==> src/rtl/zx_clock_contend.sv <==
// ZX48-family CPU clock-enable generator and ULA contention controller.
// Divides the 28 MHz master clock into enable strobes and stalls the CPU during video fetch.
module zx_clock_contend #(
  parameter int MODEL    = 0,
  parameter int TURBO_EN = 1,
  parameter int IOCONT   = 1
) (
  input  logic        i_clock,
  input  logic        i_reset,
  input  logic [1:0]  i_turbo,
  input  logic        i_de,
  input  logic [2:0]  i_hc,
  input  logic        i_mreq,
  input  logic        i_iorq,
  input  logic [15:0] i_a,
  input  logic [2:0]  i_bank,
  output logic        o_ce14p,
  output logic        o_ce14n,
  output logic        o_ce70p,
  output logic        o_ce70n,
  output logic        o_ce35p,
  output logic        o_ce35n,
  output logic        o_ce17p,
  output logic        o_ce17n,
  output logic        o_cpu_cep,
  output logic        o_cpu_cen,
  output logic        o_contend
);

  logic [3:0] r_c;
  logic [1:0] r_speed;
  logic       r_mreq_s;
  logic       r_iorq_s;
  logic       r_contend_d;
  logic       r_ce14p, r_ce14n, r_ce70p, r_ce70n;
  logic       r_ce35p, r_ce35n, r_ce17p, r_ce17n;

  logic [1:0] w_turbo_req;
  logic       w_pe;
  logic       w_ne;
  logic       w_cont_addr;
  logic       w_window;
  logic       w_mcont;
  logic       w_icont;
  logic       w_unused;

  assign w_unused = ^{i_bank[1], i_a[13:1]};

  // Reserved speed code 3 behaves as the stock 3.5 MHz rate.
  assign w_turbo_req = (TURBO_EN != 0 && i_turbo != 2'd3) ? i_turbo : 2'd0;

  always_comb begin
    w_pe = r_ce35n;
    w_ne = r_ce35p;
    case (r_speed)
      2'd1: begin
        w_pe = r_ce70n;
        w_ne = r_ce70p;
      end
      2'd2: begin
        w_pe = r_ce14n;
        w_ne = r_ce14p;
      end
      default: begin
        w_pe = r_ce35n;
        w_ne = r_ce35p;
      end
    endcase
  end

  always_comb begin
    w_cont_addr = (i_a[15:14] == 2'b01);
    if (MODEL == 1)
      w_cont_addr = (i_a[15:14] == 2'b01) || (i_a[15:14] == 2'b11 && i_bank[0]);
    else if (MODEL == 2)
      w_cont_addr = (i_a[15:14] == 2'b01) || (i_a[15:14] == 2'b11 && i_bank[2]);
  end

  always_comb begin
    if (MODEL == 2)
      w_window = (i_hc != 3'd1);
    else
      w_window = (i_hc <= 3'd5);
  end

  // The _s samples only move on cpu_cep, so a stalled request keeps its "new" qualifier.
  assign w_mcont = ~i_mreq & w_cont_addr & r_mreq_s;
  assign w_icont = (IOCONT != 0 && MODEL < 2) ?
                   (~i_iorq & r_iorq_s & (~i_a[0] | w_cont_addr)) : 1'b0;

  assign o_contend = (r_speed == 2'd0) & i_de & w_window & (w_mcont | w_icont);

  // A falling half-cycle that began before the stall is allowed to complete.
  assign o_cpu_cep = w_pe & ~o_contend;
  assign o_cpu_cen = w_ne & (~o_contend | r_contend_d);

  assign o_ce14p = r_ce14p;
  assign o_ce14n = r_ce14n;
  assign o_ce70p = r_ce70p;
  assign o_ce70n = r_ce70n;
  assign o_ce35p = r_ce35p;
  assign o_ce35n = r_ce35n;
  assign o_ce17p = r_ce17p;
  assign o_ce17n = r_ce17n;

  always_ff @(posedge i_clock or negedge i_reset) begin
    if (!i_reset) begin
      r_c         <= 4'd0;
      r_speed     <= 2'd0;
      r_mreq_s    <= 1'b1;
      r_iorq_s    <= 1'b1;
      r_contend_d <= 1'b0;
      r_ce14p     <= 1'b0;
      r_ce14n     <= 1'b0;
      r_ce70p     <= 1'b0;
      r_ce70n     <= 1'b0;
      r_ce35p     <= 1'b0;
      r_ce35n     <= 1'b0;
      r_ce17p     <= 1'b0;
      r_ce17n     <= 1'b0;
    end else begin
      r_c     <= r_c + 4'd1;
      r_ce14n <= ~r_c[0];
      r_ce14p <= r_c[0];
      r_ce70n <= (r_c[1:0] == 2'b00);
      r_ce70p <= (r_c[1:0] == 2'b10);
      r_ce35n <= (r_c[2:0] == 3'b000);
      r_ce35p <= (r_c[2:0] == 3'b100);
      r_ce17n <= (r_c == 4'd0);
      r_ce17p <= (r_c == 4'd8);
      // Speed only changes on a 3.5 MHz boundary so no CPU period is ever split.
      if (r_c[2:0] == 3'b000)
        r_speed <= w_turbo_req;
      if (o_cpu_cep) begin
        r_mreq_s <= i_mreq;
        r_iorq_s <= i_iorq;
      end
      if (r_ce14p)
        r_contend_d <= o_contend;
    end
  end

endmodule

==> config.mk <==
export PLATFORM = asap7
export DESIGN_NAME = zx_clock_contend
export DESIGN_NICKNAME = d
export VERILOG_FILES = /design/src/rtl/zx_clock_contend.sv
export SDC_FILE = /design/constraint.sdc
export NUM_CORES = 1
export LEC_CHECK = 0
export ABC_AREA = 1
export BUFFER_PORTS_ARGS = -buffer_cell BUFx2_ASAP7_75t_R
export CAP_MARGIN = 20
export CORE_ASPECT_RATIO = 1.1
export CORE_UTILIZATION = 32
export CORNER = BC
export CTS_BUF_LIST = BUFx16f_ASAP7_75t_R
export CTS_CLUSTER_DIAMETER = 8
export DETAILED_ROUTE_END_ITERATION = 10
export PLACE_DENSITY = 0.55
export SYNTH_ARGS = -nofsm -noshare
export SYNTH_HDL_FRONTEND = slang
export SYNTH_SLANG_ARGS = --single-unit
==> constraint.sdc <==
# times in ps, capacitances in fF
create_clock -name i_clock -period 195 [get_ports i_clock]
set_input_delay 9.75 -clock i_clock [delete_from_list [all_inputs] [get_ports i_clock]]
set_output_delay 9.75 -clock i_clock [all_outputs]
set_load 2 [all_outputs]
==> results of run 1 <==
## cells by family (layout without fill, tap and decap cells)
| family | Yosys count | count (layout) |
|---|---|---|
| xor gates and xnor gates | 4 | 4 |
| DFF | 16 | 16 |
| buffers and inverters | 27 | 57 |
| other | 1 | 16 |
| AOI/OAI and AO/OA | 11 | 11 |
| and+or+nand+nor | 38 | 38 |
## power by group
part / internal [W] / switching [W] / total, W
Combinational: 0.0000203 / 0.0000308 / 0.0000511
Clock: 0.000142 / 0.0000527 / 0.000194
Sequential: 0.0000915 / 0.00000302 / 0.0000945
## timing repair
action,4_1_cts,5_1_grt
hold endpoints to repair,16,0
hold buffers,3,0
setup buffers,2,0
endpoints found under the setup margin,2,0
## cell usage in the layout (no fill, tap or decap), drive strengths merged
cell / count
NAND3: 5
INV: 24
TIEHI: 16
AND3: 7
NAND2: 9
AND2: 2
AOI211: 1
XNOR2: 1
OAI21: 4
AOI21: 3
AO21: 3
BUF: 33
XOR2: 3
NOR3: 2
DFFASRHQN: 16
NOR2: 13
## tightest hold or removal path: cells and delay by family
family | cells | cell delay [ps]
buf+inv | 1 | 12
simple gates | 2 | 19
## per-layer routing
layer / GRT usage / vias up
M2: 0.0787 / 469
M6: 0 / 0
M5: 0.0270 / 0
M1: - / 360
M4: 0.0155 / 15
M3: 0.0834 / 35
M7: 0 / -
## registers in the layout (all words and copies together), names as in the netlist
name         cells
r_c              4
r_speed          2
o_ce14p          1
o_ce17n          1
o_ce17p          1
o_ce35n          1
o_ce35p          1
o_ce70n          1
o_ce70p          1
r_contend_d      1
r_iorq_s         1
r_mreq_s         1
## area by class of cell
class                   count  area (µm²)  share of cell area
clock buffers               3       0.962              0.0516
multi-input cells          53        5.98               0.321
tie cells                  16       0.700              0.0376
clock inverters             1      0.0583             0.00313
flip-flops and latches     16        6.07               0.326
repair buffers             30        2.32               0.124
well taps                  50        1.46              0.0782
inverters                  23        1.09              0.0587
## worst max path at each step
stage,slack (ps),start,cells after the start,to
after floorplan,46,r_speed[0]$_DFFE_PN0P_,7,r_iorq_s$_DFFE_PN1P_
after global placement,27,r_speed[0]$_DFFE_PN0P_,6,o_cpu_cep
after detailed placement,28,r_speed[0]$_DFFE_PN0P_,6,o_cpu_cep
after CTS,6,r_speed[1]$_DFFE_PN0P_,7,o_cpu_cen
after global routing,0.7,r_speed[1]$_DFFE_PN0P_,7,o_cpu_cen
final,8,r_speed[1]$_DFFE_PN0P_,7,o_cpu_cen
## synth_stat cells
library cell,instances
BUFx3,1
AOI21x1,3
AND3x1,7
BUFx6f,2
BUFx2,1
NAND2x1,6
TIEHIx1,1
XOR2x2,3
NOR3x1,2
NOR2x2,1
OAI21x1,4
INVx6,1
INVx1,21
AOI211x1,1
NAND2x2,3
DFFASRHQNx1,16
AO21x1,3
NAND3x1,5
NOR2x1,12
INVx2,1
XNOR2x1,1
AND2x2,2
## through the flow
stage	total power, W	instances
floorplan	0.000133	112
global placement	0.000144	183
detailed placement	0.000144	183
CTS	0.000343	192
global route	0.000349	192
finish	0.000340	192
==> key figures, run 1 <==
Status
  • Status: complete, no violations

STA
  • Worst slew pin tran: 44.6 ps
  • Final setup vio count: 0
  • Final-report hold violation count: 0
  • RSZ-0062 raised after global routing: no
  • Worst Skew: about 1.2 ps
  • Max-slew headroom: 0.861
  • Final worst setup slack: 8.28 ps
  • Fmax: 5360 MHz
  • Tmin final: 187 ps
  • Final Cycle Share: 0.958
  • Final Hold Slack: 2.70 ps
  • Fin Setup TNS: 0 ps
  • Pins Over Slew Limit: 0

Global routing
  • Number of global-route vias before repair: 892
  • Global route overflow: 0
  • GRT Util Overall: 0.0416
  • First-pass GRT wire length: 372 µm
  • Pin count of the biggest net entering global routing: 12

Power and ir drop
  • Worst IR Drop VDD: 7.69 mV
  • Pwr/cell area: 18,200 nW/µm²
  • Leakage Power: between 9 and 10 nW

Place
  • Final HPWL from detailed placement: approximately 180 µm
  • I/O Buffers: 22
  • Post-DP Area: 17.2 µm²
  • Placer Congestion: between 0.4 and 0.5
  • Setup WS pre-CTS: roughly 28 ps

Synth
  • XOR/XNOR share of the synthesized area: 0.0481
  • Area contributors post-synth: DFFASRHQNx1 (44%), NOR2x1 (7.7%), INVx1 (6.7%), NAND3x1 (5.9%), AND3x1 (4.5%)
  • Avg Cell Area, Syn: 0.141 µm²
  • Cell variety after synth: 22
  • Adder-Cell Fraction of Synth Area: 0
  • Top-area cell type share of the netlist area: 0.445
  • Synth Register Bits: 16
  • Yosys top cell by area: DFFASRHQNx1
  • Simple-gate share of the synthesized area: 0.298
  • Compound-gate portion of the synthesized area: 0.0920
  • Post-Syn Area: around 14 µm²
  • Post-Synthesis Cells: 97
  • Sequential fraction of the synthesis area: 0.445
  • Largest family of logic cells by synthesized area: simple AND/OR/NAND/NOR gates
  • Synth warnings: 1

Setup path
  • Critical Path Slowest Stage Cell: DFFASRHQNx1
  • Peak fanout along the critical path: 6
  • Slowest stage delay, CP: 51 ps
  • CP endpoint kind: output pin
  • Worst reg2reg endpoint: r_mreq_s$_DFFE_PN1P_
  • Reg-to-Reg Start: r_speed[1]$_DFFE_PN0P_
  • WP data required: 185 ps
  • Crit Path Class: register to output pin
  • R2r setup slk: 36 ps
  • Reg2Reg Depth: 7
  • Most Frequent Cell on Critical Path: AOI21x1
  • Sequence of cells on the critical path: BUFx3 > NAND2x2 > NOR2x2 > NAND2x1 > AOI21x1 > AOI21x1 > BUFx2
  • Bufs and invs on worst path: 2
  • Setup crit start kind: register
  • CP arrival: approximately 180 ps
  • CP top delay family: flip-flops

Clocking
  • CTS-repair resized insts: 0
  • Worst skew pair latency: 28 ps
  • Num CTS Buffers: 3
  • Count of clock tree sinks: 16
  • Clock Pin Slew Worst Setup and Hold Paths: 7 ps
  • Longest Clk Path Bufs: 2
  • CTS tree: built
  • Htree depth: 1
  • Root Buffer: BUFx16f

Drt
  • TritonRoute pass-1 iters: 2
  • Post-DRT Antenna Nets: 0
  • # DRC: 0
  • M4 WL: 13 µm
  • DR top layer: M5
  • Vias per cell: 4.58
  • DR iter-0 viols: 11
  • Total number of vias: 879
  • DR WL/cell: approximately 1.2 µm
  • Wl on M2: roughly 85 µm
  • DR WL M3: 109 µm
  • Routed wire length: approximately 220 µm

Floorplanning
  • Die ar.: ~73 µm²
  • I/O Pins: 40
  • Std-Cell Rows: 25
  • Die X: 8.22 µm
  • Initial core utilization: 0.328
  • Die H: a little under 9 µm
  • Core Area: 41.6 µm²

Layout
  • Fin nets: between 150 and 200
  • Final core utilization: 0.448
  • P&R area growth vs syn: 36.7%
  • Ratio of cells with drive above 1 in the final layout: 0.317
  • Final-layout fill cell count: 229
  • Design Area, Final: 18.6 µm²
  • Ant diodes: 0

Hold path
  • Hold Path End: r_mreq_s$_DFFE_PN1P_
  • HP Start: i_mreq
  • Hold depth: 3
  • Hold Path Class: input port to register

Flow run
  • Max Cap Viol: 0
(Power assumes the default switching activity.)
==> run 2: changes to the inputs <==
--- a/config.mk
+++ b/config.mk
@@ -9,12 +9,12 @@
 export BUFFER_PORTS_ARGS = -buffer_cell BUFx2_ASAP7_75t_R
 export CAP_MARGIN = 20
 export CORE_ASPECT_RATIO = 1.1
-export CORE_UTILIZATION = 32
+export CORE_UTILIZATION = 49
 export CORNER = BC
 export CTS_BUF_LIST = BUFx16f_ASAP7_75t_R
 export CTS_CLUSTER_DIAMETER = 8
 export DETAILED_ROUTE_END_ITERATION = 10
-export PLACE_DENSITY = 0.55
+export PLACE_DENSITY = 0.78
 export SYNTH_ARGS = -nofsm -noshare
 export SYNTH_HDL_FRONTEND = slang
 export SYNTH_SLANG_ARGS = --single-unit
==> key figures, run 2 (synthesis results as in run 1) <==
Status
  • Status: complete, no violations

Layout
  • Most frequent cells in the layout: BUFx2 (25), INVx1 (21), DFFASRHQNx1 (16), TIEHIx1 (16), NOR2x1 (12)
  • Fin nets: 173
  • Biggest regs: r_c: 4 flops, r_speed: 2 flops
  • Ratio of cells with drive above 1 in the final layout: 0.317
  • Max reg flops: 4
  • Commonest non-fill, non-tap cell in the layout: BUFx2
  • P&R area growth vs syn: 34.3%
  • Biggest register: r_c
  • Final core utilization: 0.683
  • Ant diodes: 0

Global routing
  • Global route overflow: 0
  • Number of global-route vias before repair: approximately 880
  • First-pass GRT wire length: approximately 370 µm
  • Pin count of the biggest net entering global routing: 11
  • GRT Util Overall: 0.0547

Floorplanning
  • Core Area: 26.8 µm²
  • Std-Cell Rows: 20
  • Die ar.: 52.9 µm²
  • Die H: around 7.5 µm
  • Die X: approximately 7.0 µm
  • I/O Pins: 40
  • Initial core utilization: 0.508

Clocking
  • CTS tree: built
  • Htree depth: 1
  • Longest Clk Path Bufs: 2
  • Worst skew pair latency: 28 ps
  • Count of clock tree sinks: 16
  • Num CTS Buffers: 3
  • Clock Pin Slew Worst Setup and Hold Paths: 7 ps
  • CTS-repair resized insts: 0
  • Root Buffer: BUFx16f

Setup path
  • CP arrival: 179 ps
  • Worst Setup EP: o_cpu_cen
  • Reg2Reg Depth: 8
  • Most Frequent Cell on Critical Path: AOI21x1
  • CP endpoint kind: output pin
  • Slowest stage delay, CP: between 50 and 60 ps
  • Peak fanout along the critical path: 6
  • Worst reg2reg endpoint: r_iorq_s$_DFFE_PN1P_
  • Crit Path Class: register to output pin
  • Setup crit start kind: register
  • Critical Path Slowest Stage Cell: DFFASRHQNx1
  • R2r setup slk: 21 ps
  • Bufs and invs on worst path: 2
  • WP data required: 185 ps
  • CP Depth: 7
  • Critical Path Source: r_speed[1]$_DFFE_PN0P_
  • CP top delay family: flip-flops
  • Sequence of cells on the critical path: BUFx3 > NAND2x2 > NOR2x2 > NAND2x1 > AOI21x1 > AOI21x1 > BUFx2
  • Reg-to-Reg Start: r_speed[1]$_DFFE_PN0P_

STA
  • Worst slew pin tran: 60.4 ps
  • Final Cycle Share: 0.969
  • Final-report hold violation count: 0
  • Worst Skew: between 0.8 and 0.9 ps
  • Max-slew headroom: 0.811
  • Tmin final: 189 ps
  • Pins Over Slew Limit: 0
  • Final Hold Slack: about 3.4 ps
  • Fmax: 5290 MHz
  • Final setup vio count: 0

Place
  • Placer Congestion: 0.481
  • I/O Buffers: 22
  • Final HPWL from detailed placement: approximately 180 µm

Drt
  • TritonRoute pass-1 iters: 3
  • DR iter-0 viols: 15
  • # DRC: 0
  • Vias per cell: 4.85
  • DR WL/cell: 1.20 µm
  • Post-DRT Antenna Nets: 0
  • Total number of vias: roughly 900
  • Routed wire length: 218 µm

Flow run
  • Max Cap Viol: 0

Power and ir drop
  • Worst IR Drop VDD: roughly 8.9 mV
  • Pwr/cell area: 18,200 nW/µm²
  • Leakage Power: 9.66 nW

Hold path
  • Hold Path Class: input port to register
-- run 2: changes by cell type in the layout (fill, tap and decap cells not counted) --
cell    change
BUFx3       +2
BUFx6f      -1
INVx2       -1
-- run 2: per-layer routing --
metal / vias up / track usage / routed length, µm
M7: - / 0 / 0
M6: 0 / 0 / 0
M5: 0 / 0.0340 / 14
M4: 17 / 0.0181 / 15
M3: 41 / 0.108 / 114
M2: 462 / 0.111 / 73
M1: 362 / - / -
-- run 2: worst reg2reg max path, stage by stage, from the launching register on --
cell         delay, ps
DFFASRHQNx1         54
BUFx3               24
NAND2x2              8
NOR2x2               7
NAND2x1              7
AOI21x1             21
BUFx3               19
OAI21x1              9
NAND2x2             10
-- run 2: power by group --
| group | internal (W) | total [W] | switching, W |
|---|---|---|---|
| clock | 0.000140 | 0.000188 | 0.0000480 |
| combinational | 0.0000205 | 0.0000509 | 0.0000304 |
| sequential | 0.0000916 | 0.0000950 | 0.00000341 |
-- run 2: worst min path at each step --
stage | end | from | slack [ps] | depth (start not counted)
after global routing | r_mreq_s$_DFFE_PN1P_ | i_mreq | 3 | 3
after global placement | o_ce17p$_DFF_PN0_ | i_reset | 16 | 1
after CTS | r_mreq_s$_DFFE_PN1P_ | i_mreq | 3 | 3
after floorplan | r_iorq_s$_DFFE_PN1P_ | i_reset | -16 | 0
final | r_mreq_s$_DFFE_PN1P_ | i_mreq | 3 | 3
after detailed placement | o_ce17p$_DFF_PN0_ | i_reset | 16 | 1
-- run 2: through the flow --
step	setup slack [ps]	area [µm²]	instances	power (W)	TNS, ps
2_1_floorplan	45.7	14.3	112	0.000133	0
3_3_place_gp	28.2	16.8	172	0.000143	0
3_5_place_dp	27.4	16.8	172	0.000144	0
4_1_cts	1.52	18.1	179	0.000334	0
5_1_grt	-0.430	18.3	182	0.000342	-0.430
6_report	6.12	18.3	182	0.000334	0
-- run 2: layout make-up --
class / count / area, µm²
Clock buffer: 3 / 0.962
Multi-Input combinational cell: 53 / 5.98
Timing Repair Buffer: 31 / 2.35
Tap cell: 40 / 1.17
Inverter: 23 / 1.09
Tie cell: 16 / 0.700
Fill cell: 152 / 8.51
Sequential cell: 16 / 6.07
-- run 2: repair_timing --
action / in CTS / in global routing
setup endpoints to repair: 1 / 2
setup buffers: 1 / 3
endpoints found under the hold margin: 16 / 0
hold buffers: 3 / 0
==> run 3: changes to the inputs <==
--- a/config.mk
+++ b/config.mk
@@ -5,11 +5,10 @@
 export SDC_FILE = /design/constraint.sdc
 export NUM_CORES = 1
 export LEC_CHECK = 0
-export ABC_AREA = 1
 export BUFFER_PORTS_ARGS = -buffer_cell BUFx2_ASAP7_75t_R
 export CAP_MARGIN = 20
 export CORE_ASPECT_RATIO = 1.1
-export CORE_UTILIZATION = 49
+export CORE_UTILIZATION = 47
 export CORNER = BC
 export CTS_BUF_LIST = BUFx16f_ASAP7_75t_R
 export CTS_CLUSTER_DIAMETER = 8
==> key figures, run 3 <==
Synth
  • Most used DFF post-synth: DFFASRHQNx1
  • Area contributors post-synth: DFFASRHQNx1 (54%), INVx1 (6.2%), AND2x2 (4.7%), AO21x1 (3.1%), OAI21x1 (3.1%)
  • Post-synth ARST share: 1.00
  • Cell variety after synth: 22
  • Post-Synthesis Cells: 75
  • Synth Register Bits: 16
  • Post-Syn Area: 11.2 µm²
  • Yosys top cell by area: DFFASRHQNx1
  • Sequential fraction of the synthesis area: 0.540
  • Synth cell count leaders: DFFASRHQNx1 (16), INVx1 (16), AND2x2 (6)
  • Top-area cell type share of the netlist area: 0.540
  • Avg Cell Area, Syn: 0.150 µm²
  • Synth warnings: 1

Place
  • Final HPWL from detailed placement: 138 µm
  • Placer Congestion: 0.489
  • I/O Buffers: 22

Setup path
  • Peak fanout along the critical path: 7
  • WP data required: about 190 ps
  • Slowest stage delay, CP: 57 ps
  • Bufs and invs on worst path: 1
  • Reg-to-Reg Start: r_speed[1]$_DFFE_PN0P_
  • Crit Path Class: register to output pin
  • Sequence of cells on the critical path: NAND2x1 > OA211x2 > AO21x2 > OA21x2 > BUFx2
  • CP endpoint kind: output pin
  • Setup crit start kind: register
  • Critical Path Slowest Stage Cell: DFFASRHQNx1
  • Reg2Reg Depth: 5
  • Critical Path Source: r_c[0]$_DFF_PN0_
  • R2r setup slk: 35 ps
  • Worst reg2reg endpoint: r_iorq_s$_DFFE_PN1P_
  • CP Depth: 5
  • CP top delay family: compound AO/OA/AOI/OAI gates
  • Worst Setup EP: o_cpu_cep
  • CP arrival: 179 ps

Layout
  • P&R area growth vs syn: 40.0%
  • Most frequent cells in the layout: BUFx2 (27), INVx1 (16), DFFASRHQNx1 (16), TIEHIx1 (16), AND2x2 (6)
  • Commonest non-fill, non-tap cell in the layout: BUFx2
  • Ratio of cells with drive above 1 in the final layout: 0.425
  • Ant diodes: 0
  • Biggest regs: r_c: 4 flops, r_speed: 2 flops
  • Max reg flops: 4
  • Final-layout fill cell count: 129
  • Biggest register: r_c
  • Fin nets: 150

Global routing
  • Pin count of the biggest net entering global routing: 11
  • GRT Util Overall: 0.0503
  • Global route overflow: 0
  • Number of global-route vias before repair: 760
  • First-pass GRT wire length: 299 µm

STA
  • Final setup vio count: 0
  • Final Hold Slack: 0.239 ps
  • Final Cycle Share: 0.970
  • Pins Over Slew Limit: 0
  • Tmin final: 189 ps
  • RSZ-0062 raised after global routing: no
  • Worst Skew: 1.05 ps
  • Worst slew pin tran: 47.5 ps
  • Fmax: 5290 MHz
  • Max-slew headroom: 0.852
  • Final-report hold violation count: 0
  • Fin Setup TNS: 0 ps

Power and ir drop
  • Sequential group share of total power: 0.298
  • Switching power: 0.0000728 W
  • Logic pwr share: 0.108
  • Cell Int Power: 0.000251 W
  • Sw frac: 0.225
  • Worst IR Drop VDD: 9.57 mV
  • Leakage Power: 7.80 nW
  • Clock share of power: 0.594
  • Pwr/cell area: between 20,000 and 25,000 nW/µm²

Floorplanning
  • I/O Pins: 40
  • Std-Cell Rows: 18
  • Die X: 6.66 µm
  • Core Area: 22.3 µm²
  • Die H: around 7 µm
  • Initial core utilization: 0.504
  • Die ar.: 47.5 µm²

Flow run
  • Max Cap Viol: 0

Drt
  • Vias per cell: 4.75
  • Routed wire length: 173 µm
  • DR iter-0 viols: 23
  • TritonRoute pass-1 iters: 2
  • DR WL/cell: 1.11 µm
  • Total number of vias: 741
  • # DRC: 0
  • Post-DRT Antenna Nets: 0

Clocking
  • Longest Clk Path Bufs: 2
  • Clock Pin Slew Worst Setup and Hold Paths: 7 ps
  • Num CTS Buffers: 3
  • Root Buffer: BUFx16f
  • Htree depth: 1
  • Count of clock tree sinks: 16
  • CTS tree: built
  • Worst skew pair latency: 27 ps
  • CTS-repair resized insts: 0

Status
  • Status: complete, no violations

Hold path
  • Hold depth: 3
  • Hold Path Class: input port to register
  • HP Start: i_mreq
run 3: cell types whose count changed after synthesis, sizes merged, moves of 3 or more:
cell,before,now
AND2,2,6
AND3,7,2
AO21,3,6
AOI21,3,0
INV,23,17
NAND2,9,3
NAND3,5,0
NOR2,13,3
OA21,0,3
OR3,0,3
run 3: kinds of logic (layout without fill, tap and decap cells):
family,after synthesis,after routing,share of synthesized area
compound gates,17,17,0.173
xor+xnor,2,2,0.0285
buf+inv,19,49,0.0934
flops,16,16,0.540
other cells,1,16,0.00389
simple gates,20,20,0.162
run 3: tightest hold or removal path, cell delays in order:
cell and delay (ps):
BUFx2 12, NAND2x1 10, OAI22x1 7
run 3: cell type report:
type / instances / area, µm² / share of cell area
clock buffers: 3 / 0.962 / 0.0612
inverters: 17 / 0.758 / 0.0482
repair buffers: 28 / 2.06 / 0.131
well taps: 36 / 1.05 / 0.0667
clock inverters: 1 / 0.0583 / 0.00371
flip-flops and latches: 16 / 6.07 / 0.386
tie cells: 16 / 0.700 / 0.0445
multi-input cells: 39 / 4.08 / 0.259
run 3: worst min-delay path by stage:
| stage | endpoint |
|---|---|
| 2_1_floorplan | r_iorq_s$_DFFE_PN1P_ |
| 3_3_place_gp | o_ce17n$_DFF_PN0_ |
| 3_5_place_dp | o_ce17n$_DFF_PN0_ |
| 4_1_cts | r_mreq_s$_DFFE_PN1P_ |
| 5_1_grt | r_mreq_s$_DFFE_PN1P_ |
| 6_report | r_mreq_s$_DFFE_PN1P_ |
run 3: routing by layer:
metal	up-vias	global-route usage	wire (µm)
M4	14	0.0219	18
M7	-	0	0
M2	388	0.0974	62
M6	0	0	0
M1	308	-	-
M3	31	0.0993	82
M5	0	0.0298	10
run 3: stage by stage:
step	total power, W	std cells	utilization	instance area, µm²	worst slack, ps
2_1_floorplan	0.000122	90	-	11.9	33.6
6_report	0.000324	156	0.705	15.7	5.80
4_1_cts	0.000326	155	0.701	15.6	2.09
3_5_place_dp	0.000130	146	0.639	14.3	32.0
3_3_place_gp	0.000130	146	0.639	14.3	32.4
5_1_grt	0.000332	156	0.705	15.7	0.926
run 3: timing repair:
action / 4_1_cts / 5_1_grt
endpoints found under the hold margin: 18 / 0
hold buffers: 5 / 0
setup endpoints to repair: 0 / 1
setup buffers: 0 / 1
run 3: power by group through the flow:
stage                     clock network, W  logic (W)  registers [W]
after floorplan                          0  0.0000255      0.0000968
after global placement                   0  0.0000319      0.0000978
after detailed placement                 0  0.0000321      0.0000979
after CTS                         0.000195  0.0000344      0.0000967
after global routing              0.000198  0.0000371      0.0000968
final                             0.000193  0.0000350      0.0000965
